File: src/rtl/word_scroll_scheduler.sv
// word_scroll_scheduler
// Conditions the Next/Prev buttons and the auto-play switch, then decides when
// to pulse nextWord/prevWord for the sentence display controller. In auto mode
// a dwell timer advances one word per DWELL_CYCLES, either stopping on the
// last word or wrapping when loop is set.
module word_scroll_scheduler #(
  parameter int DEBOUNCE_CYCLES = 1_000_000,
  parameter int DWELL_CYCLES    = 100_000_000
) (
  input  logic       clk,
  input  logic       reset,
  input  logic       btnNext,
  input  logic       btnPrev,
  input  logic       autoMode,
  input  logic       loop,
  input  logic [2:0] wordIndex,
  output logic       nextWord,
  output logic       prevWord,
  output logic       autoActive,
  output logic       autoDone
);

  localparam int DB_W = ($clog2(DEBOUNCE_CYCLES) < 1) ? 1 : $clog2(DEBOUNCE_CYCLES);
  localparam int DW_W = ($clog2(DWELL_CYCLES) < 1) ? 1 : $clog2(DWELL_CYCLES);
  localparam logic [DB_W-1:0] DB_LAST = DB_W'(DEBOUNCE_CYCLES - 1);
  localparam logic [DW_W-1:0] DW_LAST = DW_W'(DWELL_CYCLES - 1);

  typedef enum logic [1:0] {MANUAL, AUTO, DONE} state_t;

  // bit 0 = Next, bit 1 = Prev, bit 2 = auto-play switch
  logic [2:0] raw_in;
  logic [2:0] sync1_reg;
  logic [2:0] sync2_reg;
  // Fills with ones after reset; sync2_reg only reflects the pins once vld_reg[1] is set
  logic [1:0] vld_reg;
  logic [1:0] press;

  state_t          state_reg;
  logic [DW_W-1:0] dwell_cnt_reg;
  logic            hold_next_reg;
  logic            hold_prev_reg;
  logic            hold_exp_reg;

  logic new_next, new_prev;
  logic want_next_raw, want_prev_raw;
  logic want_next, want_prev, want_exp;
  logic manual_req, dwell_hit, blocked, auto_on;

  assign raw_in  = {autoMode, btnPrev, btnNext};
  assign auto_on = sync2_reg[2];

  // Two-flop synchronizers for all three asynchronous inputs
  always_ff @(posedge clk) begin
    if (reset) begin
      sync1_reg <= '0;
      sync2_reg <= '0;
      vld_reg   <= '0;
    end else begin
      sync1_reg <= raw_in;
      sync2_reg <= sync1_reg;
      vld_reg   <= {vld_reg[0], 1'b1};
    end
  end

  genvar gi;
  generate
    for (gi = 0; gi < 2; gi++) begin : g_btn
      logic [DB_W-1:0] cnt_reg;
      logic            level_reg;
      logic            prev_reg;
      // A button seen pressed straight out of reset stays disarmed until it is seen released
      logic            armed_reg;

      // Debounce: accept a new level only after DEBOUNCE_CYCLES consecutive disagreeing cycles
      always_ff @(posedge clk) begin
        if (reset) begin
          cnt_reg   <= '0;
          level_reg <= 1'b0;
          prev_reg  <= 1'b0;
          armed_reg <= 1'b0;
        end else begin
          prev_reg <= level_reg;
          if (vld_reg[1] && !sync2_reg[gi]) begin
            armed_reg <= 1'b1;
          end
          if (sync2_reg[gi] == level_reg) begin
            cnt_reg <= '0;
          end else if (cnt_reg == DB_LAST) begin
            level_reg <= sync2_reg[gi];
            cnt_reg   <= '0;
          end else if (cnt_reg != '1) begin
            cnt_reg <= cnt_reg + 1'b1;
          end
        end
      end

      assign press[gi] = level_reg & ~prev_reg & armed_reg;
    end
  endgenerate

  // Arbitrate fresh presses, held requests and dwell expiry for this cycle
  always_comb begin
    new_next      = press[0] & ~press[1];
    new_prev      = press[1] & ~press[0];
    want_next_raw = new_next | hold_next_reg;
    want_prev_raw = new_prev | hold_prev_reg;
    want_next     = want_next_raw & ~want_prev_raw;
    want_prev     = want_prev_raw & ~want_next_raw;
    manual_req    = want_next | want_prev;
    dwell_hit     = (state_reg == AUTO) && (dwell_cnt_reg == DW_LAST);
    want_exp      = (state_reg == AUTO) && (dwell_hit || hold_exp_reg);
    // The cycle right after a strobe is reserved so wordIndex can settle
    blocked       = nextWord | prevWord;
  end

  // Mode FSM with registered strobes, status flags, dwell timer and hold slots
  always_ff @(posedge clk) begin
    if (reset) begin
      state_reg     <= MANUAL;
      nextWord      <= 1'b0;
      prevWord      <= 1'b0;
      autoActive    <= 1'b0;
      autoDone      <= 1'b0;
      dwell_cnt_reg <= '0;
      hold_next_reg <= 1'b0;
      hold_prev_reg <= 1'b0;
      hold_exp_reg  <= 1'b0;
    end else begin
      nextWord <= 1'b0;
      prevWord <= 1'b0;
      if (blocked) begin
        hold_next_reg <= want_next;
        hold_prev_reg <= want_prev;
        hold_exp_reg  <= want_exp;
      end else begin
        hold_next_reg <= 1'b0;
        hold_prev_reg <= 1'b0;
        hold_exp_reg  <= 1'b0;
      end

      unique case (state_reg)
        MANUAL: begin
          if (!blocked) begin
            nextWord <= want_next;
            prevWord <= want_prev;
          end
          if (auto_on) begin
            state_reg     <= AUTO;
            autoActive    <= 1'b1;
            dwell_cnt_reg <= '0;
          end
        end
        AUTO: begin
          if (dwell_hit) begin
            dwell_cnt_reg <= '0;
          end else if (dwell_cnt_reg != '1) begin
            dwell_cnt_reg <= dwell_cnt_reg + 1'b1;
          end
          if (!blocked) begin
            if (manual_req) begin
              // A manual press overrides a simultaneous expiry and restarts the dwell
              nextWord      <= want_next;
              prevWord      <= want_prev;
              dwell_cnt_reg <= '0;
            end else if (want_exp) begin
              if ((wordIndex != 3'd7) || loop) begin
                nextWord <= 1'b1;
              end else begin
                state_reg  <= DONE;
                autoActive <= 1'b0;
                autoDone   <= 1'b1;
              end
            end
          end
          if (!auto_on) begin
            state_reg    <= MANUAL;
            autoActive   <= 1'b0;
            autoDone     <= 1'b0;
            hold_exp_reg <= 1'b0;
          end
        end
        DONE: begin
          if (!blocked && manual_req) begin
            nextWord      <= want_next;
            prevWord      <= want_prev;
            dwell_cnt_reg <= '0;
            state_reg     <= AUTO;
            autoActive    <= 1'b1;
            autoDone      <= 1'b0;
          end
          if (!auto_on) begin
            state_reg  <= MANUAL;
            autoActive <= 1'b0;
            autoDone   <= 1'b0;
          end
        end
        default: begin
          state_reg  <= MANUAL;
          autoActive <= 1'b0;
          autoDone   <= 1'b0;
        end
      endcase
    end
  end

endmodule

File: config.mk
export PLATFORM = asap7
export DESIGN_NAME = word_scroll_scheduler
export DESIGN_NICKNAME = d
export VERILOG_FILES = /design/src/rtl/word_scroll_scheduler.sv
export SDC_FILE = /design/constraint.sdc
export NUM_CORES = 1
export LEC_CHECK = 0
export ABC_AREA = 1
export BUFFER_PORTS_ARGS = -buffer_cell BUFx3_ASAP7_75t_R
export CAP_MARGIN = 30
export CORE_UTILIZATION = 60
export CORNER = TC
export DETAILED_ROUTE_END_ITERATION = 6
export PLACE_DENSITY = 0.79
export SLEW_MARGIN = 20
export SYNTH_ARGS = -nofsm -noshare
export SYNTH_HDL_FRONTEND = slang
export SYNTH_SLANG_ARGS = --single-unit
File: constraint.sdc
# times in ps, capacitances in fF
create_clock -name clk -period 468 [get_ports clk]
set_input_delay 46.8 -clock clk [delete_from_list [all_inputs] [get_ports clk]]
set_output_delay 46.8 -clock clk [all_outputs]
set_load 1 [all_outputs]
# ---- After elaboration in Yosys (flattened, before gate mapping)
# Index checks and enable logic that the tools add are counted.
dict set report classes {
  add_sub_neg 3
  n_eq_ne 18
  n_mux 49
  bitwise 22
  n_reduce_logical 20
}
# op n
set op_table {}
lappend op_table {{$mux 27} 6}
lappend op_table {{$pmux 27 s3} 1}
lappend op_table {{$add 20x1->20 const B} 2}
lappend op_table {{$eq 20x20->1 const B} 2}
lappend op_table {{$ne 20x20->1 const B} 2}
lappend op_table {{$mux 1} 29}
lappend op_table {{$add 27x1->27 const B} 1}
lappend op_table {{$eq 27x27->1 const B} 1}
lappend op_table {{$ne 27x27->1 const B} 1}
lappend op_table {{$ne 3x3->1 const B} 6}
lappend op_table {{$mux 2} 8}
lappend op_table {{$pmux 1 s3} 4}
lappend op_table {{$reduce_and 6->1} 2}
lappend op_table {{$not 1->1} 10}
lappend op_table {{$and 1x1->1} 8}
lappend op_table {{$pmux 2 s3} 1}
lappend op_table {{$reduce_or 3->1} 2}
lappend op_table {{$logic_and 1x1->1} 5}
lappend op_table {{$ne 2x2->1 const B} 2}
lappend op_table {{$or 1x1->1} 4}
lappend op_table {{$reduce_and 2->1} 2}
lappend op_table {{$logic_not 1->1} 3}
lappend op_table {{$reduce_and 3->1} 1}
lappend op_table {{$reduce_bool 3->1} 1}
lappend op_table {{6 further kinds} 8}
dict set report totals {
  regBits 90
  in_bits 9
  output_inout_bits 4
}

# ---- Depth between registers and ports, before layout
# Gate-level depths: netlist of the first run.
dict set report depth {
  word_depth 13
  ltp_mapped 11
  ltp_nobuf 11
}

# ---- Worst setup path after synthesis of the first run
# Ideal clock, no wire load.
dict set report synth_path {
  path_type {reg-to-reg}
  from {reg dwell_cnt_reg[4]}
  to {reg dwell_cnt_reg[10]}
  setup_ps 20.4
  arrival_ps 283.4
  required_time_ps 447.6
  setup_slack_ps 164.2
  stages_incl_launch_ff 12
  cell_sequence {DFFHQNx1 > NOR2x2 > NAND2x1 > NOR2x2 > NAND2x2 > INVx4 > NAND3x2 > NAND2x2 > INVx2 > NAND2x1 > XOR2x2 > NOR2x1}
}
dict set report synth_via {
  elab_chain_cells 6
}
# item line_no
set synth_lines {}
lappend synth_lines {{start, declared} 39} ;# logic [DW_W-1:0] dwell_cnt_reg;
lappend synth_lines {{start signal, assigned} 157} ;# dwell_cnt_reg <= dwell_cnt_reg + 1'b1;
lappend synth_lines {{$add 27x1->27 (tied with other cells)} 157}
lappend synth_lines {{$mux 27 / $logic_and 1x1->1 (equally long branches)} {156, 110}}
lappend synth_lines {{$mux 27 (*)} 154} ;# if (dwell_hit) begin
lappend synth_lines {{$mux 27} 160} ;# if (manual_req) begin
lappend synth_lines {{$mux 27 (*)} 159} ;# if (!blocked) begin
lappend synth_lines {{$pmux 27 s3 (*)} 141} ;# unique case (state_reg)
# Mark *: on every way between the ends. The rest lies on a longest branch, timed or not.
# A chain may end at the register's enable or synchronous reset.

# ---- Worst setup path after layout of the first run
dict set report layout_path {
  from {reg g_btn[1].level_reg}
  to {reg dwell_cnt_reg[0]}
}
dict set report layout_via {
  elab_chain_cells 11
}
# item line_no
set layout_lines {}
lappend layout_lines {{start, declared} 69} ;# logic level_reg;
lappend layout_lines {{start signal, assigned} 89} ;# level_reg <= sync2_reg[gi];
lappend layout_lines {{$and 1x1->1 (*) (2 in series)} 97} ;# assign press[gi] = level_reg & ~prev_reg & armed_reg;
lappend layout_lines {{$not 1->1} 103} ;# new_next = press[0] & ~press[1];
lappend layout_lines {{$and 1x1->1} 103}
lappend layout_lines {{$or 1x1->1} 105} ;# want_next_raw = new_next | hold_next_reg;
lappend layout_lines {{$not 1->1} 108} ;# want_prev = want_prev_raw & ~want_next_raw;
lappend layout_lines {{$and 1x1->1} 108}
lappend layout_lines {{$or 1x1->1 (*)} 109} ;# manual_req = want_next | want_prev;
lappend layout_lines {{$mux 27 / $logic_and 1x1->1 (equally long branches)} {160, 183}}
lappend layout_lines {{$mux 27 / $ne 2x2->1 (equally long branches)} --}
lappend layout_lines {{$pmux 27 s3 / $reduce_and 3->1 (equally long branches)} --}
# Marks and branches as above.

==> impl_metrics.toml, run 1 <==
[synthesis]
synth_seq_cells = 89
yosysWarnings = 1
ys.flop_type = "DFFHQNx1"
synth_fp_nets = 600
yosys.area.top_type = "DFFHQNx1"
netlist.area_leader.share = 0.343
synth_area_per_cell_um2 = 0.128
post_synth_num_cell_types = 31
synthCells = 591
seq_area_frac_synth = 0.343
ys_top_cells_by_area = "DFFHQNx1 (34%), AOI21x1 (11%), NOR2x1 (9.1%)"
async_flop_share = 0
synth.cell_area_um2 = 75.6

[power]
power.total_uw = 393
ir_worst_vdd_mv = 4.22
power_leakage_uw = 0.0680
p_per_area_nw_per_um2 = 4900

[die]
ios = 13
start_util = 0.611
dieArea_um2 = 175
dieWidth_um = 13.2
dieHeight_um = 13.2
core-area_um2 = 124
rows = 41

[clocking]
cts_buffers = 9
clk_latency_ps = 67
path_clk_slew_ps = 28
cts_tree = "done"
clock-sinks = 89
cts_setup_buffers = 0
clock_path_buffers = 2
cts_max_level = 3
cts_root_buf = "BUFx4"

[sta]
min_period_over_period = 0.796
fin_crit_ps = 372
fin_tns_setup_ps = 0
drv_slew = 0
fin_ws_ps = 95.6
fin_skew_ps = 4.94
fmax_mhz = 2690
rsz0062_at_grt = "no"
worstMarginPinSlew_ps = 129
slew_headroom = 0.596
hold_viol_final = 0
setup_viol = 0

[critical_path]
crit_path_end_kind = "register"
critical_path_required_ps = 519
crit_type = "reg -> reg"
worst_setup_path_start_kind = "register"
crit_fanout = 13
arrival_ps = 424

[place]
port-buffer-count = 12
place_congestion = 0.518
dp_cells = 674
pre_cts_ws_ps = 97.6
hpwlAfterDp_um = 841

[cells_and_area]
largest_reg_flops = 40
diodes = 0
fin_nets = 615
fin_cells = 693
multi_input_area_um2 = 44.2
seq_area_um2 = 26.0
final_core_util = 0.649
syn_to_final_growth_pct = 6.19
layout_commonest_cell = "DFFHQNx1"
mostFrequentLayoutCells = "DFFHQNx1 (89), NOR2x1 (79), INVx1 (77), AOI21x1 (73), NAND2x1 (65)"
fillCellCount = 670
drive_above_1_share = 0.205

[global_routing]
grt_pass1_vias = 4441
grt_start_max_net_pins = 27
grt_use_total = 0.0818
grt_remaining_overflow = 0
grt_pass1_wl_um = 1920

[route]
totalWireLength_um = 1090
vias = 4585
remaining_drc_errors = 0
ant_nets = 0
drt-initial-drc-count = 65
wl_m2_um = 443
route.m4.wl_um = 53
wl_m3_um = 567
wl_per_cell_um = 1.58
dr.pass1.iters = 3
via_per_inst = 6.62

[run_status]
status = "complete, no violations"

[worst_hold_path]
hold_path_class = "in -> reg"

[job]
maxCapViolCount = 0
==> metrics by stage <==
stage	cell area, µm²	hold slack, ps
floorplan	75.6	45.1
global placement	77.9	46.3
detailed placement	77.9	46.2
CTS	80.3	11.0
global route	80.3	8.78
finish	80.3	13.1
==> worst max-delay path: stages, from the launching register on <==
cell and delay [ps]:
DFFHQNx1 78, NOR3x1 35, OAI21x1 26, NOR2x1 22, OAI21x1 33, AOI21x1 53
AOI21x1 52, INVx3 32, AOI211x1 19
==> per-layer routing <==
metal  track usage  part of all wire
M3           0.168              0.52
M2           0.187              0.41
M5          0.0296             0.026
M4          0.0155             0.048
M7               0                 0
M6               0                 0
==> worst paths after layout <==
check | startpoint | cells past startpoint | endpoint | slack [ps]
min | btnPrev | 3 | sync1_reg[1] | 13
max reg2reg | g_btn[1].level_reg | 8 | dwell_cnt_reg[0] | 96
min reg2reg | vld_reg[0] | 1 | vld_reg[1] | 41
max | g_btn[1].level_reg | 8 | dwell_cnt_reg[0] | 96
==> synthesized netlist by cell type, types with 9 or more instances <==
| library cell | instances |
|---|---|
| DFFHQNx1 | 89 |
| OR3x1 | 10 |
| NOR3x1 | 15 |
| AOI21x1 | 73 |
| AND3x1 | 22 |
| OA21x2 | 13 |
| OAI21x1 | 21 |
| NAND2x1 | 65 |
| AND4x1 | 11 |
| AND2x2 | 19 |
| XNOR2x2 | 9 |
| XOR2x2 | 22 |
| NAND3x1 | 12 |
| NOR2x1 | 79 |
| INVx1 | 77 |
==> cell families after synthesis <==
group | Yosys count | share of synthesized area
simple gates | 255 | 0.343
compound gates | 116 | 0.177
buf+inv | 100 | 0.0716
flops | 89 | 0.343
xor+xnor | 31 | 0.0658
==> final cells by class <==
type	instances	area share
Timing Repair Buffer	20	0.0212
Clock buffer	12	0.0198
Inverter	84	0.0478
Clock inverter	4	0.00708
Multi-Input combinational cell	402	0.551
Tap cell	82	0.0298
Sequential cell	89	0.323
==> what timing repair did <==
item | CTS | global route
hold endpoints to repair | 3 | 0
resized for setup | 0 | 0
hold buffers | 3 | 0
==> where the power goes <==
part,total (µW),internal (µW),switching [µW]
Combinational,17.1,5.59,11.5
Sequential,226,225,1.45
Clock,149,68.3,81.1
Total,393,299,94.0
Note: power is estimated with default switching activity, not from simulation.
==> run 2, diff against run 1 <==
--- a/config.mk
+++ b/config.mk
@@ -5,13 +5,13 @@
 export SDC_FILE = /design/constraint.sdc
 export NUM_CORES = 1
 export LEC_CHECK = 0
-export ABC_AREA = 1
+export ABC_AREA = 0
 export BUFFER_PORTS_ARGS = -buffer_cell BUFx3_ASAP7_75t_R
 export CAP_MARGIN = 30
-export CORE_UTILIZATION = 60
+export CORE_UTILIZATION = 56
 export CORNER = TC
 export DETAILED_ROUTE_END_ITERATION = 6
-export PLACE_DENSITY = 0.79
+export PLACE_DENSITY = 0.78
 export SLEW_MARGIN = 20
 export SYNTH_ARGS = -nofsm -noshare
 export SYNTH_HDL_FRONTEND = slang
==> constraint.sdc (replaced) <==
# times in ps, capacitances in fF
create_clock -name clk -period 339 [get_ports clk]
set_input_delay 33.9 -clock clk [delete_from_list [all_inputs] [get_ports clk]]
set_output_delay 33.9 -clock clk [all_outputs]
set_load 1 [all_outputs]
==> run 2 against run 1 <==
Hold slack got worse by 4.4 ps. Non-clock buffer count increased by 38. Area after synthesis is 16% lower.
==> impl_metrics.toml, run 2 <==
[route]
dr.pass1.iters = 4
wl_per_cell_um = 1.67
vias = 4533
drt-initial-drc-count = 61
remaining_drc_errors = 0
totalWireLength_um = 1060
via_per_inst = 7.13
ant_nets = 0

[critical_path]
crit_type = "reg -> reg"
worst_setup_path_start_kind = "register"
r2r_start = "g_btn[0].cnt_reg[2]"
critical_path_required_ps = 393
crit_fanout = 5
arrival_ps = 383
crit_path_end_kind = "register"
cp-startpoint = "g_btn[0].cnt_reg[2]"

[synthesis]
post_synth_num_cell_types = 31
synthCells = 501
synth_fp_nets = 510
seq_area_frac_synth = 0.409
ys_top_cells_by_area = "DFFHQNx1 (41%), AND3x1 (6.3%), OR3x1 (5.9%)"
synth.cell_area_um2 = 63.4
synth_seq_cells = 89
yosysWarnings = 1
async_flop_share = 0
yosys.area.top_type = "DFFHQNx1"
netlist.area_leader.share = 0.409
ys.flop_type = "DFFHQNx1"
yosysMostFrequentCell = "DFFHQNx1"
synth_common_cells = "DFFHQNx1 (89), INVx1 (59), AND3x1 (46), OR3x1 (43), NAND2x1 (32)"
synth_area_per_cell_um2 = 0.127

[clocking]
cts_tree = "done"
cts_root_buf = "BUFx2"
clk_latency_ps = 68
clock_path_buffers = 2
clock-sinks = 89
path_clk_slew_ps = 41
cts_max_level = 3
cts_setup_buffers = 0
cts_buffers = 9

[die]
rows = 39
dieArea_um2 = 160
ios = 13
core-area_um2 = 111
dieWidth_um = 12.6
start_util = 0.569
dieHeight_um = 12.6

[sta]
setup_viol = 0
fin_ws_ps = 10.4
worstMarginPinSlew_ps = 79.4
slew_headroom = 0.752
fmax_mhz = 3040
drv_slew = 0
min_period_over_period = 0.969
fin_crit_ps = 329
whs_ps = 8.68
hold_viol_final = 0
fin_skew_ps = 8.36

[cells_and_area]
drive_above_1_share = 0.283
final_area_um2 = 71.3
fin_nets = 562
mostFrequentLayoutCells = "DFFHQNx1 (89), INVx1 (59), BUFx3 (48), AND3x1 (46), OR3x1 (43)"
diodes = 0
syn_to_final_growth_pct = 12.4
layout_commonest_cell = "DFFHQNx1"
largest_reg_flops = 40
fin_cells = 636

[place]
placed_area_um2 = 69.0
hpwlAfterDp_um = 775
place_congestion = 0.557
port-buffer-count = 12
dp_cells = 613
pre_cts_ws_ps = 10.5

[power]
ir_worst_vdd_mv = 3.08
p_per_area_nw_per_um2 = 7090
power.total_uw = 505
power_leakage_uw = 0.0690

[global_routing]
grt_start_max_net_pins = 28
grt_remaining_overflow = 0
grt_pass1_wl_um = 1800
grt_pass1_vias = 4267
grt_use_total = 0.0821

[worst_hold_path]
hold_path_class = "in -> reg"
min_from = "reset"

[job]
maxCapViolCount = 0

[run_status]
status = "complete, no violations"
run 2: cell types whose count changed after synthesis, sizes merged, moves of 15 or more:
cell and change:
AO21 +18, NAND2 -38, OR4 +22, AOI21 -68, OR3 +33, AND3 +25
XOR2 -18, NOR2 -56, NAND3 -15, INV -25, OA211 +24
run 2: repair_timing:
action                                  4_1_cts  5_1_grt
hold endpoints to repair                     10        0
endpoints found under the setup margin        0        3
hold buffers                                  7        0
resized for setup                             0        2
run 2: final timing paths:
kind,end,slack (ps),cells after the start
max,g_btn[0].cnt_reg[11],10,6
min,g_btn[1].armed_reg,9,3
max reg2reg,g_btn[0].cnt_reg[11],10,6
min reg2reg,vld_reg[1],39,1
run 2: through the flow:
step           TNS [ps]   util
2_1_floorplan         0      -
3_3_place_gp          0  0.619
3_5_place_dp          0  0.619
4_1_cts               0  0.637
5_1_grt          -0.490  0.639
6_report              0  0.639
run 2: cell families (layout without fill, tap and decap cells):
kind of cell,after synthesis,in the layout,synth area share
and+or+nand+nor,246,246,0.365
DFF,89,89,0.409
AOI/OAI and AO/OA,79,79,0.137
buffers and inverters,76,133,0.0617
xor gates and xnor gates,9,9,0.0228
adders and majority gates,2,2,0.00414
run 2: cell type report:
class,instances,area (µm²)
Fill cell,583,40.2
Multi-Input combinational cell,336,33.7
Sequential cell,89,26.0
Timing Repair Buffer,58,5.15
Inverter,59,2.58
Tap cell,78,2.27
Clock buffer,15,1.50
Clock inverter,1,0.0729
run 2: per-layer routing:
metal / routed length, µm / track usage
M2: 433 / 0.193
M3: 539 / 0.170
M4: 71 / 0.0141
M5: 17 / 0.0217
M6: 0 / 0
M7: 0 / 0
run 2: power breakdown:
group	switching [µW]	total, µW	leakage, µW	internal, µW
Sequential	1.83	312	0.0195	310
Combinational	10.5	19.3	0.0477	8.83
Clock	101	175	0.00182	73.7
run 2: critical path: stages (launching register included):
cell and delay, ps:
DFFHQNx1 67, OR4x1 53, OR5x1 68, OR3x1 50, OR3x1 38, NAND2x1 12
OA211x2 28
==> run 3, diff against run 2 <==
==> constraint.sdc (replaced) <==
# times in ps, capacitances in fF
create_clock -name clk -period 270 [get_ports clk]
set_input_delay 27 -clock clk [delete_from_list [all_inputs] [get_ports clk]]
set_output_delay 27 -clock clk [all_outputs]
set_load 1 [all_outputs]
==> run 3 against run 2 <==
The run now ends with setup timing unresolved. Total power rose by 36%. Clock-buffer cell count fell by 3. Largest cell class unchanged. Setup slack got worse by 62 ps. Fmax up 2.1%. Hold slack better by 5.9 ps.
==> impl_metrics.toml, run 3 (same netlist as run 2, synthesis figures left out) <==
[worst_hold_path]
hold_path_class = "in -> reg"
min_from = "btnPrev"
hold_end = "sync1_reg[1]"
min_delay_path_depth = 5

[clocking]
clock_path_buffers = 2
clk_latency_ps = 72
path_clk_slew_ps = 50
cts_tree = "done"
cts_root_buf = "BUFx2"
cts_buffers = 9
clock-sinks = 89
cts_max_level = 3

[route]
wl_m2_um = 488
wl_m3_um = 749
via_per_inst = 7.09
drt-initial-drc-count = 102
dr.pass1.iters = 4
remaining_drc_errors = 0
vias = 5390
route.m4.wl_um = 137
totalWireLength_um = 1400
wl_per_cell_um = 1.84
ant_nets = 0

[critical_path]
rrSetupSlack_ps = -52
crit_path_end_kind = "register"
crit_fanout = 5
path_common_cell = "OR4x1"
crit_chain = "OR4x1, OR3x1, OR4x1, BUFx3, OA21x2, AND3x2, NAND2x1, OA211x2"
critical_path_required_ps = 330
cp_num_cells = 8
arrival_ps = 382
crit_type = "reg -> reg"
cp_top_family = "simple AND/OR/NAND/NOR gates"
ff2ff_path_depth = 8
worst_setup_path_start_kind = "register"
r2r_end = "dwell_cnt_reg[15]"
path_buf_inv = 1
slowest_delay_ps = 62
slowest_stage = "DFFHQNx1"
r2r_start = "dwell_cnt_reg[7]"

[cells_and_area]
fillCellCount = 466
mostFrequentLayoutCells = "BUFx3 (153), DFFHQNx1 (89), INVx1 (57), AND3x1 (43), OR3x1 (42)"
final_area_um2 = 84.5
syn_to_final_growth_pct = 33.4
fin_nets = 686
largest_reg_flops = 40
final_core_util = 0.758
drive_above_1_share = 0.441
diodes = 0
layout_commonest_cell = "BUFx3"

[sta]
fin_skew_ps = 7.16
rsz0062_at_grt = "yes"
fin_crit_ps = 322
setup_viol = 71
slew_headroom = 0.791
min_period_over_period = 1.19
fin_ws_ps = -51.9
fin_tns_setup_ps = -2101
fmax_mhz = 3110
drv_slew = 0
hold_viol_final = 0
worstMarginPinSlew_ps = 66.9

[die]
rows = 39
core-area_um2 = 111
ios = 13
start_util = 0.569
dieHeight_um = 12.6
dieWidth_um = 12.6
dieArea_um2 = 160

[run_status]
status = "finished with violations"
violations = "setup timing"

[place]
placed_area_um2 = 77.2
place_congestion = 0.563
port-buffer-count = 12
hpwlAfterDp_um = 870

[global_routing]
grt_remaining_overflow = 0
grt_start_max_net_pins = 17
grt_pass1_wl_um = 2270
grt_use_total = 0.105
grt_pass1_vias = 5095

[power]
ir_worst_vdd_mv = 3.19
p_per_area_nw_per_um2 = 8120
power.total_uw = 686
power_leakage_uw = 0.0972

[job]
maxCapViolCount = 0
run 3: cell types whose count changed in the layout (fill, tap and decap cells not counted), moves of 5 or more:
cell,before,now
BUFx6f,3,12
BUFx3,48,153
NOR2x1,27,22
NOR2x2,0,5
run 3: area by class of cell:
class | count | area [µm²] | share of cell area
inverters | 59 | 2.61 | 0.0309
clock buffers | 12 | 1.50 | 0.0178
clock inverters | 4 | 0.656 | 0.00776
repair buffers | 178 | 16.1 | 0.191
well taps | 78 | 2.27 | 0.0269
multi-input cells | 340 | 35.4 | 0.419
flip-flops and latches | 89 | 26.0 | 0.307
run 3: where the power goes:
part | total [µW] | switching (µW) | internal, µW
registers | 391 | 1.92 | 389
logic | 34.1 | 16.7 | 17.3
clock network | 261 | 149 | 112
run 3: worst max path at each step:
stage                       from           endpoint
2_1_floorplan   dwell_cnt_reg[1]   dwell_cnt_reg[7]
3_3_place_gp   dwell_cnt_reg[16]           autoDone
3_5_place_dp    dwell_cnt_reg[7]  dwell_cnt_reg[12]
4_1_cts        dwell_cnt_reg[16]           autoDone
5_1_grt         dwell_cnt_reg[4]  dwell_cnt_reg[15]
6_report        dwell_cnt_reg[7]  dwell_cnt_reg[15]
run 3: per-stage QoR:
stage | worst slack, ps | instances | hold slack, ps
after floorplan | -67.2 | 501 | 33.0
after global placement | -41.6 | 703 | 45.4
after detailed placement | -45.9 | 703 | 48.0
after CTS | -49.5 | 749 | 13.3
after global routing | -58.9 | 760 | 8.63
final | -51.9 | 760 | 14.5
run 3: worst min-delay path: stages:
cell and delay, ps:
BUFx2 15, BUFx3 16, BUFx2 17, AND2x2 18
BUFx2 17
run 3: what timing repair did:
item                                    CTS  global route
pin swaps                                37            24
setup buffers                            12            13
hold buffers                             12             0
endpoints found under the hold margin    13             0
resized for setup                        22            16
endpoints found under the setup margin   72            74
gates cloned                              6             0
run 3: metal layers:
layer	GRT usage	vias up	part of all wire
M3	0.230	364	0.53
M2	0.231	2868	0.35
M4	0.0254	34	0.098
M5	0.0227	0	0.019
M7	0	-	0
M1	-	2124	-
M6	0	0	0
